**src/rtl/w5300_bus_arbiter_if.sv**
```systemverilog
// W5300 register-bus bundle between the arbiter (master) and the bus-interface FSM (slave).
interface w5300_bus_arbiter_if;
    logic [10:0] addr;
    logic [15:0] wr_data;
    logic [15:0] rd_data;
    logic        op_state;

    modport master (
        output addr,
        output wr_data,
        input  rd_data,
        input  op_state
    );

    modport slave (
        input  addr,
        input  wr_data,
        output rd_data,
        output op_state
    );
endinterface

```
**src/rtl/w5300_bus_arbiter.sv**
```systemverilog
// Round-robin owner arbiter for the shared W5300 register bus.
// An owner keeps the bus for a whole multi-access sequence until it drops
// its request or the watchdog revokes it. Re-arbitration only happens once
// the bus interface reports idle, so an access is never cut in half.
module w5300_bus_arbiter #(
    parameter int          NUM_REQ        = 4,
    // bit 10 is the rd/wr flag (1 = read), bits 9:0 the register offset
    parameter logic [10:0] IDLE_ADDR      = 11'h7FE,
    parameter int          TIMEOUT_CYCLES = 65535
) (
    input  logic                    clk,
    input  logic                    rst_n,
    input  logic [NUM_REQ-1:0]      req_i,
    input  logic [NUM_REQ*11-1:0]   req_addr_i,
    input  logic [NUM_REQ*16-1:0]   req_wr_data_i,
    output logic [NUM_REQ-1:0]      grant_o,
    output logic [NUM_REQ-1:0]      req_op_state_o,
    output logic [15:0]             req_rd_data_o,
    output logic                    timeout_err_o,
    w5300_bus_arbiter_if.master     bus
);

    localparam int IW     = (NUM_REQ > 1) ? $clog2(NUM_REQ) : 1;
    localparam int TW_RAW = $clog2(TIMEOUT_CYCLES + 1);
    localparam int TW     = (TW_RAW < 1) ? 1 : TW_RAW;
    localparam logic [TW-1:0] TLIM = (TIMEOUT_CYCLES == 0) ? {TW{1'b0}} : TW'(TIMEOUT_CYCLES - 1);
    localparam logic [IW-1:0] LAST = IW'(NUM_REQ - 1);

    typedef enum logic [1:0] {
        ST_IDLE    = 2'd0,
        ST_OWNED   = 2'd1,
        ST_RELEASE = 2'd2
    } state_e;

    state_e               state_q, state_d;
    logic [IW-1:0]        owner_q, owner_d;
    logic [IW-1:0]        rr_ptr_q, rr_ptr_d;
    logic [TW-1:0]        timer_q, timer_d;
    logic [NUM_REQ-1:0]   grant_q, grant_d;
    logic                 timeout_err_q, timeout_err_d;
    logic [IW-1:0]        pick_s;
    logic                 found_s;

    assign grant_o       = grant_q;
    assign timeout_err_o = timeout_err_q;
    assign req_rd_data_o = bus.rd_data;

    // Round-robin scan: first set request at or above rr_ptr, wrapping.
    always_comb begin
        int            sum_v;
        logic [IW-1:0] cand_v;
        pick_s  = {IW{1'b0}};
        found_s = 1'b0;
        sum_v   = 0;
        cand_v  = {IW{1'b0}};
        for (int i = 0; i < NUM_REQ; i++) begin
            sum_v = int'(rr_ptr_q) + i;
            if (sum_v >= NUM_REQ) begin
                sum_v = sum_v - NUM_REQ;
            end else begin
                sum_v = sum_v;
            end
            cand_v = IW'(sum_v);
            if (!found_s && req_i[cand_v]) begin
                found_s = 1'b1;
                pick_s  = cand_v;
            end else begin
                found_s = found_s;
            end
        end
    end

    // Next-state logic and bus mux; the mux only ever reads the owner's slice.
    always_comb begin
        state_d       = state_q;
        owner_d       = owner_q;
        rr_ptr_d      = rr_ptr_q;
        timer_d       = timer_q;
        grant_d       = grant_q;
        timeout_err_d = 1'b0;
        bus.addr      = IDLE_ADDR;
        bus.wr_data   = 16'h0000;
        case (state_q)
            ST_IDLE: begin
                if ((|req_i) && bus.op_state && found_s) begin
                    owner_d  = pick_s;
                    grant_d  = {{(NUM_REQ-1){1'b0}}, 1'b1} << pick_s;
                    rr_ptr_d = (pick_s == LAST) ? {IW{1'b0}} : pick_s + {{(IW-1){1'b0}}, 1'b1};
                    timer_d  = {TW{1'b0}};
                    state_d  = ST_OWNED;
                end else begin
                    state_d  = ST_IDLE;
                end
            end
            ST_OWNED: begin
                bus.addr    = req_addr_i[int'(owner_q)*11 +: 11];
                bus.wr_data = req_wr_data_i[int'(owner_q)*16 +: 16];
                if (timer_q == {TW{1'b1}}) begin
                    timer_d = timer_q;
                end else begin
                    timer_d = timer_q + {{(TW-1){1'b0}}, 1'b1};
                end
                // a voluntary release wins over an expiring watchdog
                if (!req_i[owner_q]) begin
                    grant_d = {NUM_REQ{1'b0}};
                    state_d = ST_RELEASE;
                end else if ((TIMEOUT_CYCLES != 0) && (timer_q == TLIM)) begin
                    grant_d       = {NUM_REQ{1'b0}};
                    timeout_err_d = 1'b1;
                    state_d       = ST_RELEASE;
                end else begin
                    state_d = ST_OWNED;
                end
            end
            ST_RELEASE: begin
                // let the in-flight access finish before anyone else gets the bus
                if (bus.op_state) begin
                    state_d = ST_IDLE;
                end else begin
                    state_d = ST_RELEASE;
                end
            end
            default: begin
                grant_d = {NUM_REQ{1'b0}};
                state_d = ST_IDLE;
            end
        endcase
    end

    // Route op_state to the current owner only.
    always_comb begin
        req_op_state_o = {NUM_REQ{1'b0}};
        for (int i = 0; i < NUM_REQ; i++) begin
            if ((state_q == ST_OWNED) && (owner_q == IW'(i))) begin
                req_op_state_o[i] = bus.op_state;
            end else begin
                req_op_state_o[i] = 1'b0;
            end
        end
    end

    // State and bookkeeping registers.
    always_ff @(posedge clk or negedge rst_n) begin
        if (!rst_n) begin
            state_q       <= ST_IDLE;
            owner_q       <= {IW{1'b0}};
            rr_ptr_q      <= {IW{1'b0}};
            timer_q       <= {TW{1'b0}};
            grant_q       <= {NUM_REQ{1'b0}};
            timeout_err_q <= 1'b0;
        end else begin
            state_q       <= state_d;
            owner_q       <= owner_d;
            rr_ptr_q      <= rr_ptr_d;
            timer_q       <= timer_d;
            grant_q       <= grant_d;
            timeout_err_q <= timeout_err_d;
        end
    end

endmodule

```
**src/flat_wrapper.sv**
```systemverilog
// flat-port wrapper written by rule: the top's interface ports become plain ports
module w5300_bus_arbiter_flat 
#(
    parameter int          NUM_REQ        = 4,
                                                                        
    parameter logic [10:0] IDLE_ADDR      = 11'h7FE,
    parameter int          TIMEOUT_CYCLES = 65535
)
  (clk, rst_n, req_i, req_addr_i, req_wr_data_i, grant_o, req_op_state_o, req_rd_data_o, timeout_err_o, bus_addr, bus_wr_data, bus_rd_data, bus_op_state);
  w5300_bus_arbiter_if bus_i ();
  input  logic clk;
  input  logic rst_n;
  input  logic [NUM_REQ-1:0] req_i;
  input  logic [NUM_REQ*11-1:0] req_addr_i;
  input  logic [NUM_REQ*16-1:0] req_wr_data_i;
  output logic [NUM_REQ-1:0] grant_o;
  output logic [NUM_REQ-1:0] req_op_state_o;
  output logic [15:0] req_rd_data_o;
  output logic timeout_err_o;
  output wire logic [$bits(bus_i.addr)-1:0] bus_addr;
  output wire logic [$bits(bus_i.wr_data)-1:0] bus_wr_data;
  input wire logic [$bits(bus_i.rd_data)-1:0] bus_rd_data;
  input wire logic [$bits(bus_i.op_state)-1:0] bus_op_state;
  assign bus_addr = bus_i.addr;
  assign bus_wr_data = bus_i.wr_data;
  assign bus_i.rd_data = bus_rd_data;
  assign bus_i.op_state = bus_op_state;
  w5300_bus_arbiter #(.NUM_REQ(NUM_REQ), .IDLE_ADDR(IDLE_ADDR), .TIMEOUT_CYCLES(TIMEOUT_CYCLES)) u_core (.clk(clk), .rst_n(rst_n), .req_i(req_i), .req_addr_i(req_addr_i), .req_wr_data_i(req_wr_data_i), .grant_o(grant_o), .req_op_state_o(req_op_state_o), .req_rd_data_o(req_rd_data_o), .timeout_err_o(timeout_err_o), .bus(bus_i));
endmodule
```
**config.mk**
```make
export PLATFORM = asap7
export DESIGN_NAME = w5300_bus_arbiter_flat
export DESIGN_NICKNAME = d
export VERILOG_FILES = /design/src/rtl/w5300_bus_arbiter_if.sv /design/src/rtl/w5300_bus_arbiter.sv /design/src/flat_wrapper.sv
export SDC_FILE = /design/constraint.sdc
export NUM_CORES = 1
export LEC_CHECK = 0
export ABC_AREA = 1
export ABC_CLOCK_PERIOD_IN_PS = 504
export BUFFER_PORTS_ARGS = -buffer_cell BUFx2_ASAP7_75t_R
export CAP_MARGIN = 20
export CELL_PAD_IN_SITES_DETAIL_PLACEMENT = 0
export CELL_PAD_IN_SITES_GLOBAL_PLACEMENT = 1
export CORE_ASPECT_RATIO = 0.5
export CORE_MARGIN = 2
export CORE_UTILIZATION = 31
export CORNER = WC
export CTS_BUF_LIST = BUFx4_ASAP7_75t_R BUFx8_ASAP7_75t_R
export CTS_CLUSTER_SIZE = 16
export DETAILED_ROUTE_END_ITERATION = 7
export GPL_ROUTABILITY_DRIVEN = 0
export PLACE_DENSITY_LB_ADDON = 0.1
export SLEW_MARGIN = 10
export SYNTH_ARGS = -nofsm -noshare
export SYNTH_HDL_FRONTEND = slang
export SYNTH_SLANG_ARGS = --single-unit
```
**constraint.sdc**
```tcl
# times in ps, capacitances in fF
create_clock -name clk -period 504 [get_ports clk]
set_clock_uncertainty 5 [all_clocks]
set_input_delay 151.2 -clock clk [delete_from_list [all_inputs] [get_ports clk]]
set_output_delay 151.2 -clock clk [all_outputs]
set_load 2 [all_outputs]
```
==> metrics.md, run 1 <==
| Metric | Value |
|---|---|
| Overall power | 0.503 mW |
| Dpl hpwl | between 1000 and 1500 microns |
| Max Fanout on Critical Path | 29 |
| Remaining antenna violation count after routing | 0 |
| Dominant cell by count in the synthesized netlist | AO22x1 |
| Starting density of the core | 0.328 |
| Static leakage power | about 700 nW |
| First-pass detailed-route iteration total | 4 |
| Number of buffer cells added on primary ports | 150 |
| Wire length of the first global-routing pass | approximately 2100 microns |
| Vias | around 4000 |
| Series of cell instances along the critical path | BUFx3 > NOR2x1 > BUFx6f > AO221x1 > AO221x1 > BUFx3 |
| Sinks on Clock Net | 27 |
| Layer with the highest usage after global routing | M2 |
| Synth cell types | 31 |
| Cell Area, Placed | between 50 and 60 sq um |
| Post-CTS clock slew at the launch and capture registers of the worst setup and hold paths | 41 ps |
| All-layer global routing usage | 0.0657 |
| Final slew viol count | 0 |
| DRT iter0 DRCs | 86 |
| RSZ-0062 raised after global routing | yes |
| Share of cells above drive strength 1 | 0.475 |
| Final critical-path setup slack | -75.4 ps |
| Violations in the final reports | negative setup slack |
| Power per unit of standard cell area | about 8600 nW/um^2 |
| Critical path's largest stage delay | 102 ps |
| Post-route cell area | about 59 sq um |
| M4 demand-to-capacity share in global routing | 0.0219 |
| N_diodes | 0 |
| Max Freq | roughly 1700 MHz |
| Post-synthesis sequential element count | 27 |
| Die span in x | around 20 microns |
| Maximum number of pins on one net before global-route repair | 30 |
| Count of boundary I/O pins | 183 |
| Actual slew at the worst max-slew pin | a little under 200 ps |
| Root Buffer | BUFx4 |
| Die footprint | 251 sq um |
| Fill cell instance count of the final layout | 715 |
| Global-route congestion overflow total | 0 |
| Cell types with the largest area share after synthesis | DFFASRHQNx1 24%, AO22x1 14%, OA21x2 6.3% |
| Leading area contributor after synthesis | DFFASRHQNx1 |
| Post-route DRC violation count | 0 |
| Number of failing hold endpoints at the final stage | 0 |
| Die Height | between 10 and 15 microns |
| Setup crit end kind | primary output |
| Post-synth top area share | 0.243 |
| TritonCTS clock tree | built |
| WL final | ~1400 microns |
| Post-synthesis area per instance | 0.122 sq um |
| Start-to-end type of the worst setup path | flop to primary output |
| Arrival time of data at the critical path endpoint | 423 ps |
| Hold-fix buffers at CTS | 0 |
| CP delay by family, top | buffers and inverters |
| Final Util | 0.457 |
| Synthesis warning total | 1 |
| Final hold slack | approximately 78 ps |
| Crit path time final | slightly below 600 ps |
| Cell Rows | 29 |
| Number of buffers on the longest clock path | 2 |
| Grt M3 use | 0.103 |
| CP required | approximately 350 ps |
| Slew Limit Headroom | 0.396 |
| Main synth FF type | DFFASRHQNx1 |
| Worst min path class | flop to flop |
| Average routed wire per standard cell | approximately 2.4 microns |
| Max VDD drop | approximately 2.4 mV |
| Max H-tree Level | 1 |
| M2 Track Usage GR | 0.152 |
| Share of synthesized area occupied by flip-flops and latches | 0.243 |
| Number of setup violations in the final report | 31 |
| Status | finished with violations |
| Gate Count Post-Synth | 346 |
| CP max stage cell | DFFASRHQNx1 |
| Cell area after synthesis | between 40 and 50 sq um |
| Critical path launch point type | flop |
| Synth top cells by count | 45 x AO22x1, 37 x INVx1, 32 x BUFx2 |
| Ratio of final minimum period to clock period | 1.15 |
| Number of vias per cell | approximately 6.7 |
| NumNets Final | 660 |
| Maxcap violations | 0 |
| Number of global-route vias before repair | 3580 |
| CP Buf/Inv Count | 3 |
| Proportion of register bits with asynchronous set or reset after synthesis | 1.00 |
| Placeable Area | about 130 sq um |
| Clock buffer count from CTS | 3 |
| Insertion delay to the later sink of the worst-skew pair | 80 ps |
| Area added between synthesis and finish | 39.3% |
routing by layer:
layer	routed length [microns]	vias to the layer above
M2	553	2009
M5	181	0
M3	523	276
M1	-	1531
M4	176	124
M6	0	0
M7	0	-
flip-flops by register name (all words and copies together), names as in the netlist:
signal and cells:
u_core.timer_q 16, u_core.owner_q 2, u_core.timeout_err_o 1, u_core.state_q 2
u_core.grant_o 4, u_core.rr_ptr_q 2
logic make-up after synthesis:
group                     Yosys count  share of synthesized area
buffers and inverters              75                      0.115
DFF                                27                      0.243
and+or+nand+nor                   106                      0.245
xor gates and xnor gates            8                     0.0308
other                               1                    0.00104
AOI/OAI and AO/OA                 129                      0.366
final timing paths:
check / endpoint / from / cells after the start / slack (ps)
worst min register to register: u_core.grant_o[2] / u_core.grant_o[2] / 1 / 78
worst min-delay path: u_core.grant_o[2] / u_core.grant_o[2] / 1 / 78
max in group asynchronous: u_core.timer_q[5] / rst_n / 1 / 357
worst max register to register: u_core.grant_o[0] / u_core.rr_ptr_q[0] / 11 / 27
min in group asynchronous: u_core.timer_q[0] / rst_n / 1 / 93
worst max-delay path: bus_addr[2] / u_core.owner_q[0] / 6 / -75
repair_timing:
item                                   CTS  global route
setup buffers                            7             1
gates resized for setup                 48            21
endpoints found under the hold margin    0             0
cloned                                   4             0
setup endpoints to repair               31            31
pin swaps                                3             6
placed cells by master (no fill, tap or decap), types with 4 or more instances in the layout:
master       instances
BUFx2              139
AO22x1              45
INVx1               36
NAND2x1             30
NOR2x1              27
DFFASRHQNx1         27
TIEHIx1             27
OA21x2              26
BUFx6f              25
BUFx3               20
OAI21x1             17
AND3x1              16
AO21x1              14
AO221x1             12
NAND2x2              8
OR3x1                8
AOI21x1              8
AND2x2               6
OAI22x1              6
XOR2x2               6
INVx3                4
NOR2x2               4
BUFx4                4
worst reg2reg max path: stages, from the launching register on:
cell	delay (ps)
DFFASRHQNx1	95
BUFx6f	54
INVx3	33
NAND2x1	35
NAND2x2	21
NAND2x1	26
OAI21x1	31
NOR3x2	28
BUFx3	53
NAND2x2	21
BUFx2	31
OAI22x1	19
metrics by stage:
stage	TNS [ps]	setup WS, ps	std cells
global placement	0	3.48	570
CTS	-2095	-78.6	585
floorplan	0	8.11	372
detailed placement	-2.48	-2.25	570
finish	-2001	-75.4	586
global route	-2485	-91.6	586
report_power, final:
group | total (mW) | internal (mW) | switching, mW | leakage [nW]
registers | 0.0597 | 0.0516 | 0.00811 | 53.8
logic | 0.416 | 0.203 | 0.212 | 640
clock network | 0.0266 | 0.0112 | 0.0154 | 6.60
area by class of cell:
cell class / instances / area [sq um] / area share
timing repair buffer: 186 / 16.0 / 0.272
tie: 27 / 1.18 / 0.0201
multi-input combinational: 244 / 27.3 / 0.465
inverter: 40 / 1.87 / 0.0318
tap: 58 / 1.69 / 0.0288
clock buffer: 4 / 0.408 / 0.00695
sequential: 27 / 10.2 / 0.174
Note: power is estimated with default switching activity, not from simulation.
==> run 2, diff against run 1 <==
- CORE_ASPECT_RATIO: 0.5 -> default
==> run 2 against run 1 <==
Against the previous run: the run still ends with negative setup slack unresolved; routed wire length shrank 3.1%; register-to-register slack gained 5 ps; critical path depth unchanged; worst hold slack got worse by 3.8 ps; first-iteration DRC count grew 27%; design area fell by 1.7%; fmax increased by 1.6%; clock-buffer cell count is 1 lower; combinational power shrank 6.7%; non-clock buffer count decreased by 5; largest cell class unchanged.
==> metrics.md, run 2 (synthesis results as in run 1) <==
| Metric | Value |
|---|---|
| Status | finished with violations |
| Violations in the final reports | negative setup slack |
| Beginning of the worst register-to-register path | u_core.rr_ptr_q[0] |
| Register share of total power | 0.126 |
| Capturing instance or port of the critical path | bus_addr[4] |
| Wire length of the first global-routing pass | approximately 2100 microns |
| Start-to-end type of the worst setup path | flop to primary output |
| Vias | 3940 |
| Average routed wire per standard cell | between 2 and 2.5 microns |
| Worst slack after detailed placement | -5.16 ps |
| Critical Path Start | u_core.owner_q[1] |
| Arrival time of data at the critical path endpoint | 414 ps |
| Number of setup violations in the final report | 31 |
| Area added between synthesis and finish | 36.9% |
| Post-route cell area | 57.7 sq um |
| CP required | 348 ps |
| Count of boundary I/O pins | 183 |
| Critical path launch point type | flop |
| All-layer global routing usage | 0.0668 |
| Ratio of final minimum period to clock period | 1.13 |
| Hold-fix buffers at CTS | 0 |
| Register-to-register setup slack | between 30 and 40 ps |
| Remaining antenna violation count after routing | 0 |
| WL final | approximately 1400 microns |
| Most frequent cells in the layout | 142 x BUFx2, 45 x AO22x1, 35 x INVx1, 30 x NAND2x1, 28 x BUFx3 |
| Cell Area, Placed | around 56 sq um |
| Starting density of the core | 0.322 |
| Post-CTS clock slew at the launch and capture registers of the worst setup and hold paths | a little over 40 ps |
| Flip-flop count of the largest register after layout | 16 |
| Number of buffers on the longest clock path | 2 |
| Cell Rows | 42 |
| Die span in x | approximately 16 microns |
| Global-route congestion overflow total | 0 |
| Maxcap violations | 0 |
| Max H-tree Level | 1 |
| Total Negative Setup Slacks | -1776 ps |
| Share of cells above drive strength 1 | 0.473 |
| Crit path time final | approximately 570 ps |
| Final critical-path setup slack | -66.3 ps |
| Final cell count without fillers | about 610 |
| Switching part of the total | 0.481 |
| Actual slew at the worst max-slew pin | 190 ps |
| RSZ-0062 raised after global routing | yes |
| DRT iter0 DRCs | around 110 |
| Final hold slack | approximately 75 ps |
| Die Height | 15.7 microns |
| Root Buffer | BUFx4 |
| Dpl hpwl | 1190 microns |
| Cell-internal power | between 0.2 and 0.25 mW |
| Commonest non-fill, non-tap cell in the layout | BUFx2 |
| Number of failing hold endpoints at the final stage | 0 |
| Critical R2R Capture | u_core.owner_q[1] |
| Part of the power in combinational logic | 0.823 |
| Switching power | about 0.23 mW |
| Worst Reg-to-Reg Cells | 10 |
| Insertion delay to the later sink of the worst-skew pair | 80 ps |
| Clock share of power | 0.051 |
| Final slew viol count | 0 |
| Final Util | 0.440 |
| Worst min path class | flop to flop |
| Static leakage power | 633 nW |
| Cell count after placement | about 600 |
| Post-route DRC violation count | 0 |
| Max Fanout on Critical Path | 6 |
| NumNets Final | approximately 650 |
| Die footprint | 245 sq um |
| Overall power | 0.471 mW |
| Placeable Area | 131 sq um |
| Sinks on Clock Net | 27 |
| TritonCTS clock tree | built |
| Number of buffer cells added on primary ports | 150 |
| Number of global-route vias before repair | between 3000 and 4000 |
| Setup crit end kind | primary output |
| N_diodes | 0 |
| Fill cell instance count of the final layout | about 740 |
| Clock buffer count from CTS | 3 |
| Power per unit of standard cell area | 8170 nW/um^2 |
| Maximum number of pins on one net before global-route repair | 29 |
| Register bank with the most flops | u_core.timer_q |
| Max Freq | about 1800 MHz |
| Max VDD drop | slightly above 2 mV |
| Number of vias per cell | 6.50 |
| First-pass detailed-route iteration total | 5 |
| Slew Limit Headroom | 0.406 |
==> run 2: worst min-delay path by stage <==
stage / start / endpoint / slack (ps) / depth (start not counted)
finish: u_core.grant_o[3] / u_core.grant_o[3] / 75 / 1
global placement: u_core.grant_o[3] / u_core.grant_o[3] / 76 / 1
global route: u_core.grant_o[3] / u_core.grant_o[3] / 78 / 1
floorplan: u_core.grant_o[2] / u_core.grant_o[2] / 73 / 1
CTS: u_core.grant_o[3] / u_core.grant_o[3] / 76 / 1
detailed placement: u_core.grant_o[3] / u_core.grant_o[3] / 77 / 1
==> run 2: final cells by class <==
class	instances	area, sq um	share of cell area
tap	84	2.45	0.0425
clock inverter	1	0.0583	0.00101
clock buffer	3	0.306	0.00531
inverter	40	1.87	0.0323
tie	27	1.18	0.0205
sequential	27	10.2	0.177
timing repair buffer	181	14.4	0.249
multi-input combinational	243	27.2	0.472
==> run 2: power groups by stage <==
stage               logic (mW)  clock network [mW]  registers, mW
finish                   0.388              0.0238         0.0595
global route             0.411              0.0260         0.0605
CTS                      0.383              0.0247         0.0596
detailed placement       0.370                   0         0.0622
global placement         0.369                   0         0.0622
floorplan                0.290                   0         0.0605
==> run 2: metal layers <==
metal	track usage	routed length (microns)	vias up
M1	-	-	1519
M6	0.00225	4	0
M4	0.0242	144	152
M2	0.125	434	1998
M3	0.129	608	263
M5	0.0498	200	8
M7	0	0	-
==> run 2: worst max-delay path, stage by stage (launching register included) <==
cell and delay (ps):
DFFASRHQNx1 106, BUFx3 47, NOR2x2 25, BUFx6f 32, AO221x1 47, AO221x1 47
BUFx3 32
==> run 2: what timing repair did <==
| item | in CTS | in global routing |
|---|---|---|
| pin swaps | 2 | 4 |
| cloned | 1 | 0 |
| gates resized for setup | 13 | 20 |
| setup endpoints to repair | 31 | 31 |
| setup buffers | 3 | 2 |
==> run 3, diff against run 2 <==
--- a/constraint.sdc
+++ b/constraint.sdc
@@ -5,2 +5,2 @@
 set_output_delay 151.2 -clock clk [all_outputs]
-set_load 2 [all_outputs]
+set_load 0.5 [all_outputs]
==> run 3 against run 2 <==
Against the previous run: the flow still finishes with violations (negative setup slack); global-route usage up 0.14 points; via count up 2.9%; non-clock buffer count up 14; critical path type unchanged; sequential power up 0.8%; sequential share of layout area shrank 0.52 points; clock power rose by 4%.
==> metrics.md, run 3 (synthesis results as in run 1) <==
| Metric | Value |
|---|---|
| Status | finished with violations |
| Violations in the final reports | negative setup slack |
| Number of setup violations in the final report | 31 |
| Cell Rows | 42 |
| Die Height | 15.7 microns |
| Worst slack after detailed placement | approximately 1.5 ps |
| Power per unit of standard cell area | roughly 8300 nW/um^2 |
| Post-route DRC violation count | 0 |
| Worst min path class | flop to flop |
| Average routed wire per standard cell | 2.30 microns |
| Register bank with the most flops | u_core.timer_q |
| DRT iter0 DRCs | 77 |
| Dpl hpwl | between 1000 and 1500 microns |
| Vias | 4053 |
| CP delay by family, top | buffers and inverters |
| All-layer global routing usage | 0.0683 |
| Amount of wire on M3 after detailed routing | about 620 microns |
| Global-route congestion overflow total | 0 |
| Count of boundary I/O pins | between 150 and 200 |
| Number of buffers on the longest clock path | 2 |
| Area added between synthesis and finish | 41.0% |
| Die footprint | 245 sq um |
| Cell count after placement | 595 |
| Remaining antenna violation count after routing | 0 |
| Final critical-path setup slack | -74.7 ps |
| Die span in x | 15.7 microns |
| Max VDD drop | approximately 1.9 mV |
| Flip-flop count of the largest register after layout | 16 |
| CP required | 348 ps |
| Fill cell instance count of the final layout | 776 |
| Insertion delay to the later sink of the worst-skew pair | between 80 and 90 ps |
| RSZ-0062 raised after global routing | yes |
| Area of combinational cells with multiple inputs | 27.4 sq um |
| Wire length of the first global-routing pass | approximately 2100 microns |
| NumNets Final | roughly 670 |
| Final cell count without fillers | 620 |
| Critical path's largest stage delay | roughly 100 ps |
| Footprint of the flip-flops and latches | 10.2 sq um |
| Maxcap violations | 0 |
| Maximum number of pins on one net before global-route repair | 28 |
| Critical path launch point type | flop |
| TritonCTS clock tree | built |
| Max Fanout on Critical Path | 6 |
| Crit path time final | about 580 ps |
| Total Negative Setup Slacks | -1873 ps |
| Number of buffer cells added on primary ports | 150 |
| Start-to-end type of the worst setup path | flop to primary output |
| Placeable Area | 131 sq um |
| Ratio of final minimum period to clock period | 1.15 |
| First-pass detailed-route iteration total | 5 |
| Actual slew at the worst max-slew pin | 187 ps |
| WL final | ~1400 microns |
| Most frequent cells in the layout | 145 x BUFx2, 36 x INVx1, 36 x BUFx3, 30 x NAND2x1, 29 x AO22x1 |
| Number of vias per cell | approximately 6.5 |
| Commonest non-fill, non-tap cell in the layout | BUFx2 |
| Root Buffer | BUFx4 |
| Number of global-route vias before repair | roughly 3900 |
| Starting density of the core | 0.322 |
| Sinks on Clock Net | 27 |
| CP max stage cell | DFFASRHQNx1 |
| Slew Limit Headroom | 0.415 |
| Static leakage power | slightly below 700 nW |
| CP Buf/Inv Count | 3 |
| M4 WL | around 140 microns |
| N_diodes | 0 |
| Final slew viol count | 0 |
| Share of cells above drive strength 1 | 0.515 |
| M2 Wirelength | between 400 and 500 microns |
| Max H-tree Level | 1 |
| Post-CTS clock slew at the launch and capture registers of the worst setup and hold paths | between 40 and 50 ps |
| Overall power | 0.493 mW |
| Number of failing hold endpoints at the final stage | 0 |
| Max Freq | ~1700 MHz |
| Arrival time of data at the critical path endpoint | roughly 420 ps |
| Setup crit end kind | primary output |
| Clock buffer count from CTS | 3 |
| Hold-fix buffers at CTS | 0 |
| Final Util | 0.454 |
| Series of cell instances along the critical path | BUFx3 > NOR2x2 > BUFx6f > AO221x1 > AO221x1 > BUFx3 |
[run 3: cell types whose count changed in the layout (fill, tap and decap cells not counted), moves of 3 or more]
cell	change
BUFx3	+8
BUFx6f	+3
INVx2	-3
AO22x2	+16
AO22x1	-16
BUFx2	+3
[run 3: where the power goes]
part | internal, mW | switching (mW) | total, mW
clock network | 0.00929 | 0.0154 | 0.0247
logic | 0.209 | 0.198 | 0.408
registers | 0.0515 | 0.00837 | 0.0600
[run 3: final timing paths]
| check | start | to | slack, ps | cells after the start |
|---|---|---|---|---|
| setup / recovery | u_core.owner_q[1] | bus_addr[2] | -75 | 6 |
| hold / removal | u_core.grant_o[2] | u_core.grant_o[2] | 76 | 1 |
| setup reg to reg | u_core.state_q[1] | u_core.timer_q[4] | 34 | 10 |
| hold reg to reg | u_core.grant_o[2] | u_core.grant_o[2] | 76 | 1 |
| max in group asynchronous | rst_n | u_core.state_q[0] | 357 | 1 |
| min in group asynchronous | rst_n | u_core.timer_q[3] | 92 | 1 |
[run 3: stage by stage]
step,area [sq um],hold slack (ps)
floorplan,43.3,73.2
global placement,56.0,77.2
detailed placement,56.0,78.8
CTS,58.7,77.9
global route,59.4,79.5
finish,59.4,76.3
[run 3: final cells by class]
| type | count | share of cell area |
|---|---|---|
| Clock buffer | 3 | 0.00515 |
| Clock inverter | 1 | 0.00147 |
| Inverter | 40 | 0.0314 |
| Multi-Input combinational cell | 243 | 0.462 |
| Sequential cell | 27 | 0.172 |
| Tap cell | 84 | 0.0412 |
| Tie cell | 27 | 0.0199 |
| Timing Repair Buffer | 195 | 0.267 |
[run 3: worst register-to-register path, stage by stage, from the launching register on]
cell and delay (ps):
DFFASRHQNx1 104, INVx1 30, NOR2x1 23, BUFx2 33
BUFx3 32, BUFx6f 34, BUFx2 46, OA21x2 43
NOR2x2 27, INVx3 30, OAI22x1 27
[run 3: per-layer routing]
metal  vias up  global-route usage  part of all wire
M2        2095               0.125              0.32
M1        1546                   -                 -
M3         238               0.132              0.44
M6           2             0.00225            0.0028
M7           -                   0                 0
M4         162              0.0265             0.095
M5          10              0.0511              0.15
[run 3: what timing repair did]
action / CTS / global route
gates resized for setup: 45 / 29
pin swaps: 11 / 13
endpoints found under the setup margin: 31 / 31
cloned: 5 / 1
setup buffers: 13 / 2
